File: src/rtl/mem_arb.sv
// Two-port (fetch/data) to one-port memory arbiter with data priority and a fetch-starvation streak limit.
// Optional feature: define MEM_ARB_REG_RESP_EN to register the response path (adds the RESP state).
module mem_arb #(
  parameter int unsigned MAX_D_STREAK = 4
) (
  input  logic        clk,
  input  logic        rst,
  input  logic [63:0] im_req_addr,
  input  logic        im_req_valid,
  output logic [63:0] im_resp_rdata,
  output logic        im_resp_valid,
  input  logic [63:0] dm_req_addr,
  input  logic [63:0] dm_req_wdata,
  input  logic        dm_req_wen,
  input  logic        dm_req_valid,
  output logic [63:0] dm_resp_rdata,
  output logic        dm_resp_valid,
  output logic [63:0] bus_req_addr,
  output logic [63:0] bus_req_wdata,
  output logic        bus_req_wen,
  output logic        bus_req_valid,
  input  logic        bus_req_ready,
  input  logic [63:0] bus_resp_rdata,
  input  logic        bus_resp_valid,
  output logic [2:0]  dbg_state,
  output logic [2:0]  dbg_streak
);

  typedef enum logic [2:0] {
    S_IDLE  = 3'd0,
    S_IREQ  = 3'd1,
    S_IWAIT = 3'd2,
    S_DREQ  = 3'd3,
    S_DWAIT = 3'd4
`ifdef MEM_ARB_REG_RESP_EN
    , S_RESP = 3'd5
`endif
  } state_t;

  localparam logic [2:0] STREAK_MAX = 3'(MAX_D_STREAK);

  state_t      state_q, state_d;
  logic [2:0]  streak_q, streak_d;
  logic [63:0] addr_q, addr_d;
  logic [63:0] wdata_q, wdata_d;
  logic        wen_q, wen_d;
  logic        valid_q, valid_d;
  logic        d_wins;

`ifdef MEM_ARB_REG_RESP_EN
  logic [63:0] resp_data_q, resp_data_d;
  logic        im_rv_q, im_rv_d;
  logic        dm_rv_q, dm_rv_d;
`endif

  // Data wins unless a waiting fetch has already been passed over MAX_D_STREAK times.
  assign d_wins = dm_req_valid && !(im_req_valid && (streak_q == STREAK_MAX));

  always_comb begin
    state_d  = state_q;
    streak_d = streak_q;
    addr_d   = addr_q;
    wdata_d  = wdata_q;
    wen_d    = wen_q;
    valid_d  = valid_q;
`ifdef MEM_ARB_REG_RESP_EN
    resp_data_d = resp_data_q;
    im_rv_d     = 1'b0;
    dm_rv_d     = 1'b0;
`endif
    case (state_q)
      S_IDLE: begin
        if (d_wins) begin
          state_d  = S_DREQ;
          addr_d   = dm_req_addr;
          wdata_d  = dm_req_wdata;
          wen_d    = dm_req_wen;
          valid_d  = 1'b1;
          if (!im_req_valid)                streak_d = 3'd0;
          else if (streak_q != STREAK_MAX)  streak_d = streak_q + 3'd1;
        end else if (im_req_valid) begin
          state_d  = S_IREQ;
          addr_d   = im_req_addr;
          wdata_d  = 64'd0;
          wen_d    = 1'b0;
          valid_d  = 1'b1;
          streak_d = 3'd0;
        end
      end
      // Request fields stay frozen while valid is high; transfer happens on valid && ready.
      S_IREQ: begin
        if (bus_req_ready) begin
          state_d = S_IWAIT;
          valid_d = 1'b0;
        end
      end
      S_DREQ: begin
        if (bus_req_ready) begin
          state_d = S_DWAIT;
          valid_d = 1'b0;
        end
      end
      S_IWAIT: begin
        if (bus_resp_valid) begin
`ifdef MEM_ARB_REG_RESP_EN
          state_d     = S_RESP;
          resp_data_d = bus_resp_rdata;
          im_rv_d     = 1'b1;
`else
          state_d = S_IDLE;
`endif
        end
      end
      S_DWAIT: begin
        if (bus_resp_valid) begin
`ifdef MEM_ARB_REG_RESP_EN
          state_d     = S_RESP;
          resp_data_d = bus_resp_rdata;
          dm_rv_d     = 1'b1;
`else
          state_d = S_IDLE;
`endif
        end
      end
`ifdef MEM_ARB_REG_RESP_EN
      S_RESP: state_d = S_IDLE;
`endif
      default: state_d = S_IDLE;
    endcase
  end

  always_ff @(posedge clk or negedge rst) begin
    if (!rst) begin
      state_q  <= S_IDLE;
      streak_q <= 3'd0;
      addr_q   <= 64'd0;
      wdata_q  <= 64'd0;
      wen_q    <= 1'b0;
      valid_q  <= 1'b0;
`ifdef MEM_ARB_REG_RESP_EN
      resp_data_q <= 64'd0;
      im_rv_q     <= 1'b0;
      dm_rv_q     <= 1'b0;
`endif
    end else begin
      state_q  <= state_d;
      streak_q <= streak_d;
      addr_q   <= addr_d;
      wdata_q  <= wdata_d;
      wen_q    <= wen_d;
      valid_q  <= valid_d;
`ifdef MEM_ARB_REG_RESP_EN
      resp_data_q <= resp_data_d;
      im_rv_q     <= im_rv_d;
      dm_rv_q     <= dm_rv_d;
`endif
    end
  end

  assign bus_req_addr  = addr_q;
  assign bus_req_wdata = wdata_q;
  assign bus_req_wen   = wen_q;
  assign bus_req_valid = valid_q;
  assign dbg_state     = state_q;
  assign dbg_streak    = streak_q;

`ifdef MEM_ARB_REG_RESP_EN
  assign im_resp_valid = im_rv_q;
  assign dm_resp_valid = dm_rv_q;
  assign im_resp_rdata = resp_data_q;
  assign dm_resp_rdata = resp_data_q;
`else
  // Responses outside a wait state never qualify, which drops spurious bus pulses.
  assign im_resp_valid = (state_q == S_IWAIT) && bus_resp_valid;
  assign dm_resp_valid = (state_q == S_DWAIT) && bus_resp_valid;
  assign im_resp_rdata = bus_resp_rdata;
  assign dm_resp_rdata = bus_resp_rdata;
`endif

endmodule

File: config.mk
export PLATFORM = ihp-sg13g2
export DESIGN_NAME = mem_arb
export DESIGN_NICKNAME = d
export VERILOG_FILES = /design/src/rtl/mem_arb.sv
export SDC_FILE = /design/constraint.sdc
export NUM_CORES = 1
export LEC_CHECK = 0
export ABC_AREA = 1
export ABC_CLOCK_PERIOD_IN_PS = 1340
export BUFFER_PORTS_ARGS = -buffer_cell sg13g2_buf_4
export CAP_MARGIN = 20
export CORE_MARGIN = 24
export CORE_UTILIZATION = 45
export CTS_BUF_LIST = sg13g2_buf_8
export DETAILED_ROUTE_END_ITERATION = 8
export PLACE_DENSITY = 0.83
export SLEW_MARGIN = 20
export SYNTH_ARGS = -nofsm -noshare
export SYNTH_HDL_FRONTEND = slang
export SYNTH_SLANG_ARGS = --single-unit
File: constraint.sdc
create_clock -name clk -period 1.34 [get_ports clk]
set_input_delay 0.067 -clock clk [delete_from_list [all_inputs] [get_ports clk]]
set_output_delay 0.067 -clock clk [all_outputs]
set_load 0.05 [all_outputs]
==> out/metrics.cfg, run 1 <==
[logic_synthesis]
synth_cells=890
ys_ff_latch=136
yosys_warnings=1
yosys.area.top_type=dfrbpq_1
syn_nets=1153
yosysUniqueCellTypes=21
synth_top_area_share_pct=50.97
ys_top_cells_by_area=dfrbpq_1 51%, nand2_1 12%, buf_1 7.5%
syn_area_um2=13070
syn_avg_cell_area_um2=14.69
yosysSeqAreaShare_pct=50.97

[floorplanning]
die_w_um=218.4
num_rows=44
initial_utilization_pct=46.12
ios=529
core-area_um2=28340
die_y_um=218.4
die-area_um2=47710
tapCellCount=0

[routing]
dr.first_iter.drc_count=440
first_pass_iters=5
routedWlPerCell_um=33.95
routed-wl-metal4_um=3338
drt-metal2-wl_um=23430
vias_per_cell=5.844
totalWireLength_um=43830
wl_metal3_um=17060
postRouteAntennaNets=0
post-route-drc-count=0
vias=7545

[finish]
layout_commonest_cell=buf_4
final_util_pct=69.56
final_cells=1291
antennaDiodeCount=0
fillers=1274
stdcell_area_um2=19720
final_layout_size_suffix_gt1_share_pct=32.22
nets=1548
final_cell_mix=339 x buf_4, 209 x nand2_1, 136 x dfrbpq_1
area_growth_pct=50.83

[job]
cap_violations=0

[place]
dpl_worst_slack_ps=24.37
hpwl_um=32840
port_buffers=336
dp_cells=1153
dpl-instance-area_um2=17180
gp_congestion=0.6070

[timing]
period_needed_ps=1238
drv_fanout=1
final-hold-violation-count=0
fin_skew_ps=10.64
fin_setup_tns_ps=0
finalWorstSetupSlack_ps=101.9
grt_setup_unrepaired=true
setup_viol=0
maxSlewViolCount=0
max_freq_mhz=807.7
worst_pin_slew_ps=263.8
post-route-period-util_pct=92.39
max_slew_margin_pct=89.48

[hold_path]
min_to=bus_req_addr[0]
min_path_cells=4
min-delay-path-class=in2reg
hold_start=im_req_addr[0]

[run_status]
violations=fanout limit
outcome=complete, but fails checks

[setup_path]
reg2reg_depth=9
r2r-start=dbg_streak[2]
cp-end-kind=flip-flop
crit_fanout=8
rrSetupSlack_ps=100
worstSetupPathType=reg2reg
crit_arrival_ps=1420
worstPathRequired_ps=1520
startpoint_type=flip-flop
rr_endpoint=bus_req_addr[39]

[pwr]
p_comb_share_pct=40.0
p_switching_mw=7.415
pwr-share-clk_pct=19.3
sw_frac_of_total_pct=35.15
p_leak_nw=745.1
vdd_drop_max_mv=15.05
sequentialPowerShare_pct=40.7
cellPowerDensity_nw_per_um2=1070
internal_power_mw=13.68

[clocking]
cts_buffer_depth=3
htreeDepth=5
cts_inserted_buffers=49
cts-root-buf=buf_8
clk_latency_ps=310
clock-sinks=136
cts_tree=built
clk_pin_slew_ps=30

[global_route]
antenna_found_initial=0
first_global_vias=7575
grt_pass1_wl_um=61800
overflow=0
grt_usage_pct=11.86
grt_max_degree=17

-- metal layers --
layer   up-vias  share of wire [%]  track usage (%)
Metal1     3590                  -                -
Metal2     3608                 53            31.30
Metal3      347                 39            16.01
Metal4        0                7.6            2.096
Metal5        -                  0                0
-- how the worst max path moves through the flow --
stage                  startpoint                end  slack, ps  depth (start not counted)
global route        dbg_streak[2]    bus_req_addr[3]        -10                          9
floorplan            dbg_state[1]  bus_req_wdata[13]        210                          9
detailed placement  dbg_streak[2]   bus_req_addr[52]         20                         10
CTS                 dbg_streak[2]   bus_req_addr[52]          6                         10
finish              dbg_streak[2]   bus_req_addr[39]        100                          9
global placement    dbg_streak[2]   bus_req_addr[13]        190                          9
-- cell type report --
cell class / instances / area, µm² / area share (%)
multi-input combinational: 498 / 4380 / 22.22
sequential: 136 / 6662 / 33.79
clock inverter: 8 / 43.55 / 0.2209
timing repair buffer: 524 / 7054 / 35.78
inverter: 76 / 419.1 / 2.126
clock buffer: 49 / 1156 / 5.862
-- sequential cells by signal, summed over array words and instances (netlist names) --
signal,cells
bus_req_addr,64
bus_req_wdata,64
dbg_state,3
dbg_streak,3
bus_req_valid,1
bus_req_wen,1
-- cells in the mapped netlist --
cell type,instances
nand3_1,67
nor2_2,2
a21o_1,1
a21oi_1,5
nor2_1,10
buf_2,22
nand2_1,210
xnor2_1,1
nor3_1,1
inv_1,75
xor2_1,1
nor2b_1,1
buf_4,12
nand2_2,2
buf_1,135
dfrbpq_1,136
nand3b_1,65
o21ai_1,66
inv_4,1
nand2b_1,66
buf_8,11
-- stage by stage --
| step | total power [mW] | hold WS, ps |
|---|---|---|
| 6_report | 21.10 | 14.13 |
| 5_1_grt | 21.94 | 0.9197 |
| 4_1_cts | 20.89 | 0.5170 |
| 3_5_place_dp | 16.68 | 134.3 |
| 3_3_place_gp | 16.53 | 134.3 |
| 2_1_floorplan | 13.80 | 164.0 |
-- logic make-up (layout without fill, tap and decap cells) --
family / Yosys count / count (layout) / share of synthesized area, %
DFF: 136 / 136 / 50.97
AOI/OAI and AO/OA: 72 / 72 / 5.025
buffers and inverters: 256 / 657 / 15.55
xor gates and xnor gates: 2 / 2 / 0.2221
and+or+nand+nor: 424 / 424 / 28.23
-- worst max-delay path, stage by stage (launching register included) --
cell and delay (ps):
dfrbpq_1 190, inv_1 60, nor2_1 100, nand2_1 100, buf_2 150, buf_1 140
buf_1 130, nand3b_1 70, nand3_1 120, nand2_1 60
-- power groups by stage --
stage,registers (mW),clock network [mW],logic [mW]
6_report,8.59,4.07,8.44
5_1_grt,8.71,4.28,8.95
4_1_cts,8.55,4.03,8.30
3_5_place_dp,8.57,0,8.11
3_3_place_gp,8.54,0,7.99
2_1_floorplan,11.1,0,2.67
-- repair_timing --
action | CTS | global route
gates resized for setup | 0 | 7
endpoints found under the hold margin | 76 | 3
hold buffers | 75 | 3
setup endpoints to repair | 0 | 52
setup buffers | 0 | 3
(Power assumes the default switching activity.)
==> inputs of run 2 (changes only) <==
--- a/config.mk
+++ b/config.mk
@@ -9,11 +9,13 @@
 export ABC_CLOCK_PERIOD_IN_PS = 1340
 export BUFFER_PORTS_ARGS = -buffer_cell sg13g2_buf_4
 export CAP_MARGIN = 20
+export CELL_PAD_IN_SITES_DETAIL_PLACEMENT = 2
+export CELL_PAD_IN_SITES_GLOBAL_PLACEMENT = 2
 export CORE_MARGIN = 24
-export CORE_UTILIZATION = 45
+export CORE_UTILIZATION = 25
 export CTS_BUF_LIST = sg13g2_buf_8
 export DETAILED_ROUTE_END_ITERATION = 8
-export PLACE_DENSITY = 0.83
+export PLACE_DENSITY_LB_ADDON = 0.1
 export SLEW_MARGIN = 20
 export SYNTH_ARGS = -nofsm -noshare
 export SYNTH_HDL_FRONTEND = slang
==> out/metrics.cfg, run 2 (same netlist as run 1, synthesis figures left out) <==
[run_status]
outcome=complete, but fails checks
violations=fanout limit

[clocking]
cts_tree=built
postCtsSetupRepairBufs=0  ; unchanged
clock-sinks=136  ; unchanged
clk_latency_ps=300  ; about the same
cts_buffer_depth=3  ; unchanged
cts_inserted_buffers=49  ; unchanged
cts-root-buf=buf_8
clk_pin_slew_ps=30  ; about the same
htreeDepth=5  ; unchanged

[floorplanning]
die_w_um=276.7  ; +27%
die-area_um2=76540  ; +60%
num_rows=59  ; +34%
die_y_um=276.7  ; +27%
ios=529  ; unchanged
tapCellCount=0  ; unchanged
initial_utilization_pct=25.65  ; -20 points
core-area_um2=50960  ; +80%

[timing]
fin_setup_tns_ps=0  ; unchanged
maxSlewViolCount=0  ; unchanged
max_slew_margin_pct=90.12  ; +0.64 points
grt_setup_unrepaired=false
post-route-period-util_pct=91.30  ; -1.1 points
drv_fanout=1  ; unchanged
final-hold-violation-count=0  ; unchanged
period_needed_ps=1223  ; -14.68 ps
setup_viol=0  ; unchanged
max_freq_mhz=817.4  ; +1.2%
fin_skew_ps=7.921  ; -2.717 ps
worst_pin_slew_ps=247.7  ; -16.12 ps

[setup_path]
rr_endpoint=bus_req_addr[30]
worstPathCellList=dlygate4sd3_1 -> buf_4 -> nor2_1 -> nor2_2 -> inv_4 -> buf_2 -> buf_1 -> nand2_1 -> o21ai_1
startpoint_type=primary input
slowest_delay_ps=390  ; +200 ps
worstSetupPathType=in2reg
crit_start=im_req_valid
crit_fanout=8  ; unchanged
cp-end-kind=flip-flop
worstPathRequired_ps=1510  ; about the same
slowest_stage=dlygate4sd3_1
reg2reg_depth=7  ; -2
crit_end=bus_req_wdata[24]
r2r-start=dbg_state[0]
crit_arrival_ps=1400  ; -20 ps
rrSetupSlack_ps=140  ; +40 ps

[global_route]
first_global_vias=8151  ; +7.6%
overflow=0  ; unchanged
grt_max_degree=17  ; unchanged
grt_pass1_wl_um=66530  ; +7.7%
grt_usage_pct=7.825  ; -4.0 points
antenna_found_initial=0  ; unchanged

[hold_path]
min-delay-path-class=in2reg

[finish]
antennaDiodeCount=0  ; unchanged
layout_commonest_cell=buf_4
fillers=3421  ; +170%
area_growth_pct=52.94
nets=1567  ; +1.2%
multi_input_area_um2=4376  ; about the same
final_cells=1310  ; +1.5%
final_layout_size_suffix_gt1_share_pct=31.60  ; -0.62 points
seq_area_um2=6662  ; unchanged
final_cell_mix=342 x buf_4, 210 x nand2_1, 136 x dfrbpq_1
final_util_pct=39.23  ; -30 points

[pwr]
vdd_drop_max_mv=72.53  ; +380%
p_comb_share_pct=39.9  ; about the same
sequentialPowerShare_pct=40.5  ; -0.2 points
p_switching_mw=7.369  ; -0.62%
pwr-share-clk_pct=19.6  ; +0.3 points
p_leak_nw=2080  ; +180%
cellPowerDensity_nw_per_um2=1055  ; -1.4%
sw_frac_of_total_pct=34.95  ; -0.20 points
internal_power_mw=13.72  ; +0.25%

[routing]
first_pass_iters=4  ; -1
totalWireLength_um=45400  ; +3.6%
postRouteAntennaNets=0  ; unchanged
routed-wl-metal4_um=448  ; -87%
dr.first_iter.drc_count=200  ; -55%
post-route-drc-count=0  ; unchanged
vias_per_cell=5.260  ; -10%
vias=6890  ; -8.7%
drt-metal2-wl_um=25340  ; +8.1%
wl_metal3_um=19610  ; +15%
routedWlPerCell_um=34.66  ; +2.1%

[place]
dp_cells=1161  ; +0.69%
port_buffers=336  ; unchanged
gp_congestion=0.5669  ; -6.6%
hpwl_um=36850  ; +12%

[job]
cap_violations=0  ; unchanged

run 2: changes by cell type in the layout (fill, tap and decap cells not counted):
cell           delta
buf_1             +6
nand2_1           +1
nand2_2           -1
buf_4             +3
dlygate4sd3_1    +14
buf_2             -4
run 2: worst max-delay path, delay by kind of cell:
kind,cells,cell delay [ps]
AO/OA/AOI/OAI,1,50
buffers and inverters,5,900
AND/OR/NAND/NOR,3,360
run 2: cell type report:
type,count,area share [%]
repair buffers,543,36.69
clock inverters,8,0.2178
flip-flops and latches,136,33.33
multi-input cells,498,21.89
inverters,76,2.097
clock buffers,49,5.781
run 2: worst min path at each step:
stage | startpoint | end | slack (ps) | cells after the start
floorplan | rst | bus_req_addr[0] | 160 | 0
global placement | bus_resp_rdata[29] | dm_resp_rdata[29] | 130 | 0
detailed placement | bus_resp_rdata[29] | dm_resp_rdata[29] | 130 | 0
CTS | im_req_addr[6] | bus_req_addr[6] | 0.1 | 4
global route | im_req_addr[40] | bus_req_addr[40] | 1 | 4
finish | im_req_addr[4] | bus_req_addr[4] | 20 | 4
run 2: per-layer routing:
metal | track usage [%] | part of all wire (%) | up-vias
Metal4 | 0.2683 | 0.99 | 0
Metal2 | 19.69 | 56 | 3179
Metal1 | - | - | 3617
Metal3 | 12.13 | 43 | 94
Metal5 | 0 | 0 | -
run 2: stage by stage:
stage               power [mW]  setup WS, ps  area (µm²)  hold WS [ps]
finish                   21.09         116.6       19990         17.25
global route             22.27         11.60       19990         1.378
CTS                      21.39         57.91       19940        0.1006
detailed placement       17.01         81.32       17290         134.3
global placement         16.92         39.29       17290         134.3
floorplan                13.80         210.1       13070         164.0
run 2: power groups by stage:
stage	Clock [mW]	Combinational (mW)	Sequential (mW)
floorplan	0	2.67	11.1
global placement	0	8.35	8.57
detailed placement	0	8.42	8.59
CTS	4.21	8.61	8.57
global route	4.43	9.15	8.70
finish	4.13	8.42	8.54
run 2: repair_timing:
action                     in CTS  in global routing
gates resized for setup         0                  2
setup endpoints to repair       0                  2
hold endpoints to repair       90                  3
hold buffers                   89                  3
==> inputs of run 3 (changes only) <==
--- a/config.mk
+++ b/config.mk
@@ -7,7 +7,7 @@
 export LEC_CHECK = 0
 export ABC_AREA = 1
 export ABC_CLOCK_PERIOD_IN_PS = 1340
-export BUFFER_PORTS_ARGS = -buffer_cell sg13g2_buf_4
+export BUFFER_PORTS_ARGS = -buffer_cell sg13g2_buf_2
 export CAP_MARGIN = 20
 export CELL_PAD_IN_SITES_DETAIL_PLACEMENT = 2
 export CELL_PAD_IN_SITES_GLOBAL_PLACEMENT = 2
@@ -15,6 +15,7 @@
 export CORE_UTILIZATION = 25
 export CTS_BUF_LIST = sg13g2_buf_8
 export DETAILED_ROUTE_END_ITERATION = 8
+export HOLD_SLACK_MARGIN = 0.15
 export PLACE_DENSITY_LB_ADDON = 0.1
 export SLEW_MARGIN = 20
 export SYNTH_ARGS = -nofsm -noshare
==> out/metrics.cfg, run 3 (same netlist as run 1, synthesis figures left out) <==
[setup_path]
cp-end-kind=flip-flop
slowest_delay_ps=390  ; about the same
worstPathCellList=dlygate4sd3_1 -> buf_2 -> nor2_1 -> nor2_2 -> inv_4 -> buf_1 -> buf_1 -> nand2_1 -> o21ai_1
crit_arrival_ps=1500  ; +100 ps
critPathBufInv=5  ; unchanged
crit_family=buffers and inverters
startpoint_type=primary input
crit_fanout=8  ; unchanged
slowest_stage=dlygate4sd3_1
worstSetupPathType=in2reg
worstPathRequired_ps=1500  ; about the same
crit_top_cell=buf_1

[routing]
totalWireLength_um=54190  ; +19%
dr.first_iter.drc_count=371  ; +86%
postRouteAntennaNets=0  ; unchanged
first_pass_iters=4  ; unchanged
routedWlPerCell_um=36.59  ; +5.6%
post-route-drc-count=0  ; unchanged
vias=7719  ; +12%
vias_per_cell=5.212  ; -0.90%

[timing]
max_freq_mhz=745.0  ; -8.9%
grt_setup_unrepaired=true
post-route-period-util_pct=100.2  ; +8.9 points
final-hold-violation-count=0  ; unchanged
worst_pin_slew_ps=461.2  ; +213.5 ps
maxSlewViolCount=0  ; unchanged
max_slew_margin_pct=81.61  ; -8.5 points
period_needed_ps=1342  ; +118.9 ps
fin_skew_ps=5.330  ; -2.591 ps
setup_viol=1  ; +1
drv_fanout=1  ; unchanged
finalWorstSetupSlack_ps=-2.277  ; -118.9 ps

[place]
port_buffers=336  ; unchanged
hpwl_um=36120  ; -2.0%
dpl_worst_slack_ps=79.08  ; -2.239 ps
dp_cells=1161  ; unchanged
dpl-instance-area_um2=15510  ; -10%
gp_congestion=0.5765  ; +1.7%

[pwr]
p_leak_nw=2030  ; -2.4%
vdd_drop_max_mv=18.34  ; -75%
power.total_mw=20.97  ; -0.55%
internal_power_mw=13.19  ; -3.8%
p_comb_share_pct=39.8  ; about the same
pwr-share-clk_pct=19.7  ; about the same
p_switching_mw=7.775  ; +5.5%
cellPowerDensity_nw_per_um2=997.6  ; -5.4%
sw_frac_of_total_pct=37.07  ; +2.1 points
sequentialPowerShare_pct=40.5  ; about the same

[global_route]
antenna_found_initial=0  ; unchanged
grt.busiest_layer=Metal2
overflow=0  ; unchanged
metal2_usage_pct=22.67  ; +3.0 points
grt_usage_pct=8.958  ; +1.1 points
grt_use_metal3_pct=13.98  ; +1.9 points
grt_pass1_wl_um=75740  ; +14%
first_global_vias=8869  ; +8.8%
grt_max_degree=17  ; unchanged
gr-usage-metal4_pct=0.05590  ; -0.21 points

[finish]
final_cell_mix=361 x buf_2, 263 x dlygate4sd3_1, 208 x nand2_1
antennaDiodeCount=0  ; unchanged
final_layout_size_suffix_gt1_share_pct=28.90  ; -2.7 points
layout_commonest_cell=buf_2
final_cells=1481  ; +13%
area_growth_pct=60.83
stdcell_area_um2=21020  ; +5.2%
nets=1738  ; +11%

[run_status]
violations=fanout limit, setup timing
outcome=complete, but fails checks

[floorplanning]
die_w_um=276.7  ; unchanged
die-area_um2=76540  ; unchanged
initial_utilization_pct=25.65  ; unchanged
core-area_um2=50960  ; unchanged
num_rows=59  ; unchanged
die_y_um=276.7  ; unchanged
ios=529  ; unchanged
tapCellCount=0  ; unchanged

[clocking]
cts_tree=built
clock-sinks=136  ; unchanged
cts_inserted_buffers=49  ; unchanged
cts_buffer_depth=3  ; unchanged
clk_latency_ps=300  ; about the same
clk_pin_slew_ps=30  ; about the same
htreeDepth=5  ; unchanged
cts-root-buf=buf_8

[job]
cap_violations=0  ; unchanged

[hold_path]
min-delay-path-class=reg2reg

## run 3: area by class of cell
| type | count | area, µm² |
|---|---|---|
| clock buffer | 49 | 1156 |
| sequential | 136 | 6662 |
| fill | 3388 | 29930 |
| multi-input combinational | 498 | 4384 |
| inverter | 76 | 419.1 |
| clock inverter | 8 | 43.55 |
| timing repair buffer | 714 | 8357 |
## run 3: stage by stage
step,hold slack (ps),TNS (ps),utilization [%]
global route,280.8,-622.2,41.25
finish,285.3,-2.277,41.25
floorplan,164.0,0,-
CTS,37.04,0,40.62
detailed placement,134.3,0,30.45
global placement,134.3,0,30.45
## run 3: metal layers
layer	wire (µm)	up-vias	share of wire [%]
Metal1	-	3957	-
Metal2	30180	3687	56
Metal3	23350	75	43
Metal4	656	0	1.2
Metal5	0	-	0
## run 3: final timing paths
kind	slack, ps	cells past startpoint	endpoint	from
max in group asynchronous	410	5	bus_req_addr[32]	rst
min in group asynchronous	440	2	bus_req_addr[2]	rst
max	-2	9	bus_req_wdata[60]	dm_req_valid
max reg2reg	140	9	bus_req_addr[7]	dbg_streak[2]
min	290	2	bus_req_wdata[57]	bus_req_wdata[57]
min reg2reg	290	2	bus_req_wdata[57]	bus_req_wdata[57]
## run 3: power by group through the flow
stage,Sequential [mW],Combinational (mW),Clock (mW)
after global placement,8.49,7.56,0
final,8.49,8.35,4.13
after CTS,8.50,8.38,4.25
after global routing,8.63,9.01,4.45
after detailed placement,8.52,7.58,0
after floorplan,11.1,2.67,0
## run 3: timing repair
action / in CTS / in global routing
endpoints found under the hold margin: 269 / 19
setup buffers: 0 / 0
setup endpoints to repair: 0 / 45
gates resized for setup: 0 / 5
hold buffers: 244 / 19
## run 3: worst reg2reg max path: cells and delay by family, from the launching register on
kind,cells,stage delay [ps]
simple gates,5,400
flops,1,190
buf+inv,4,510
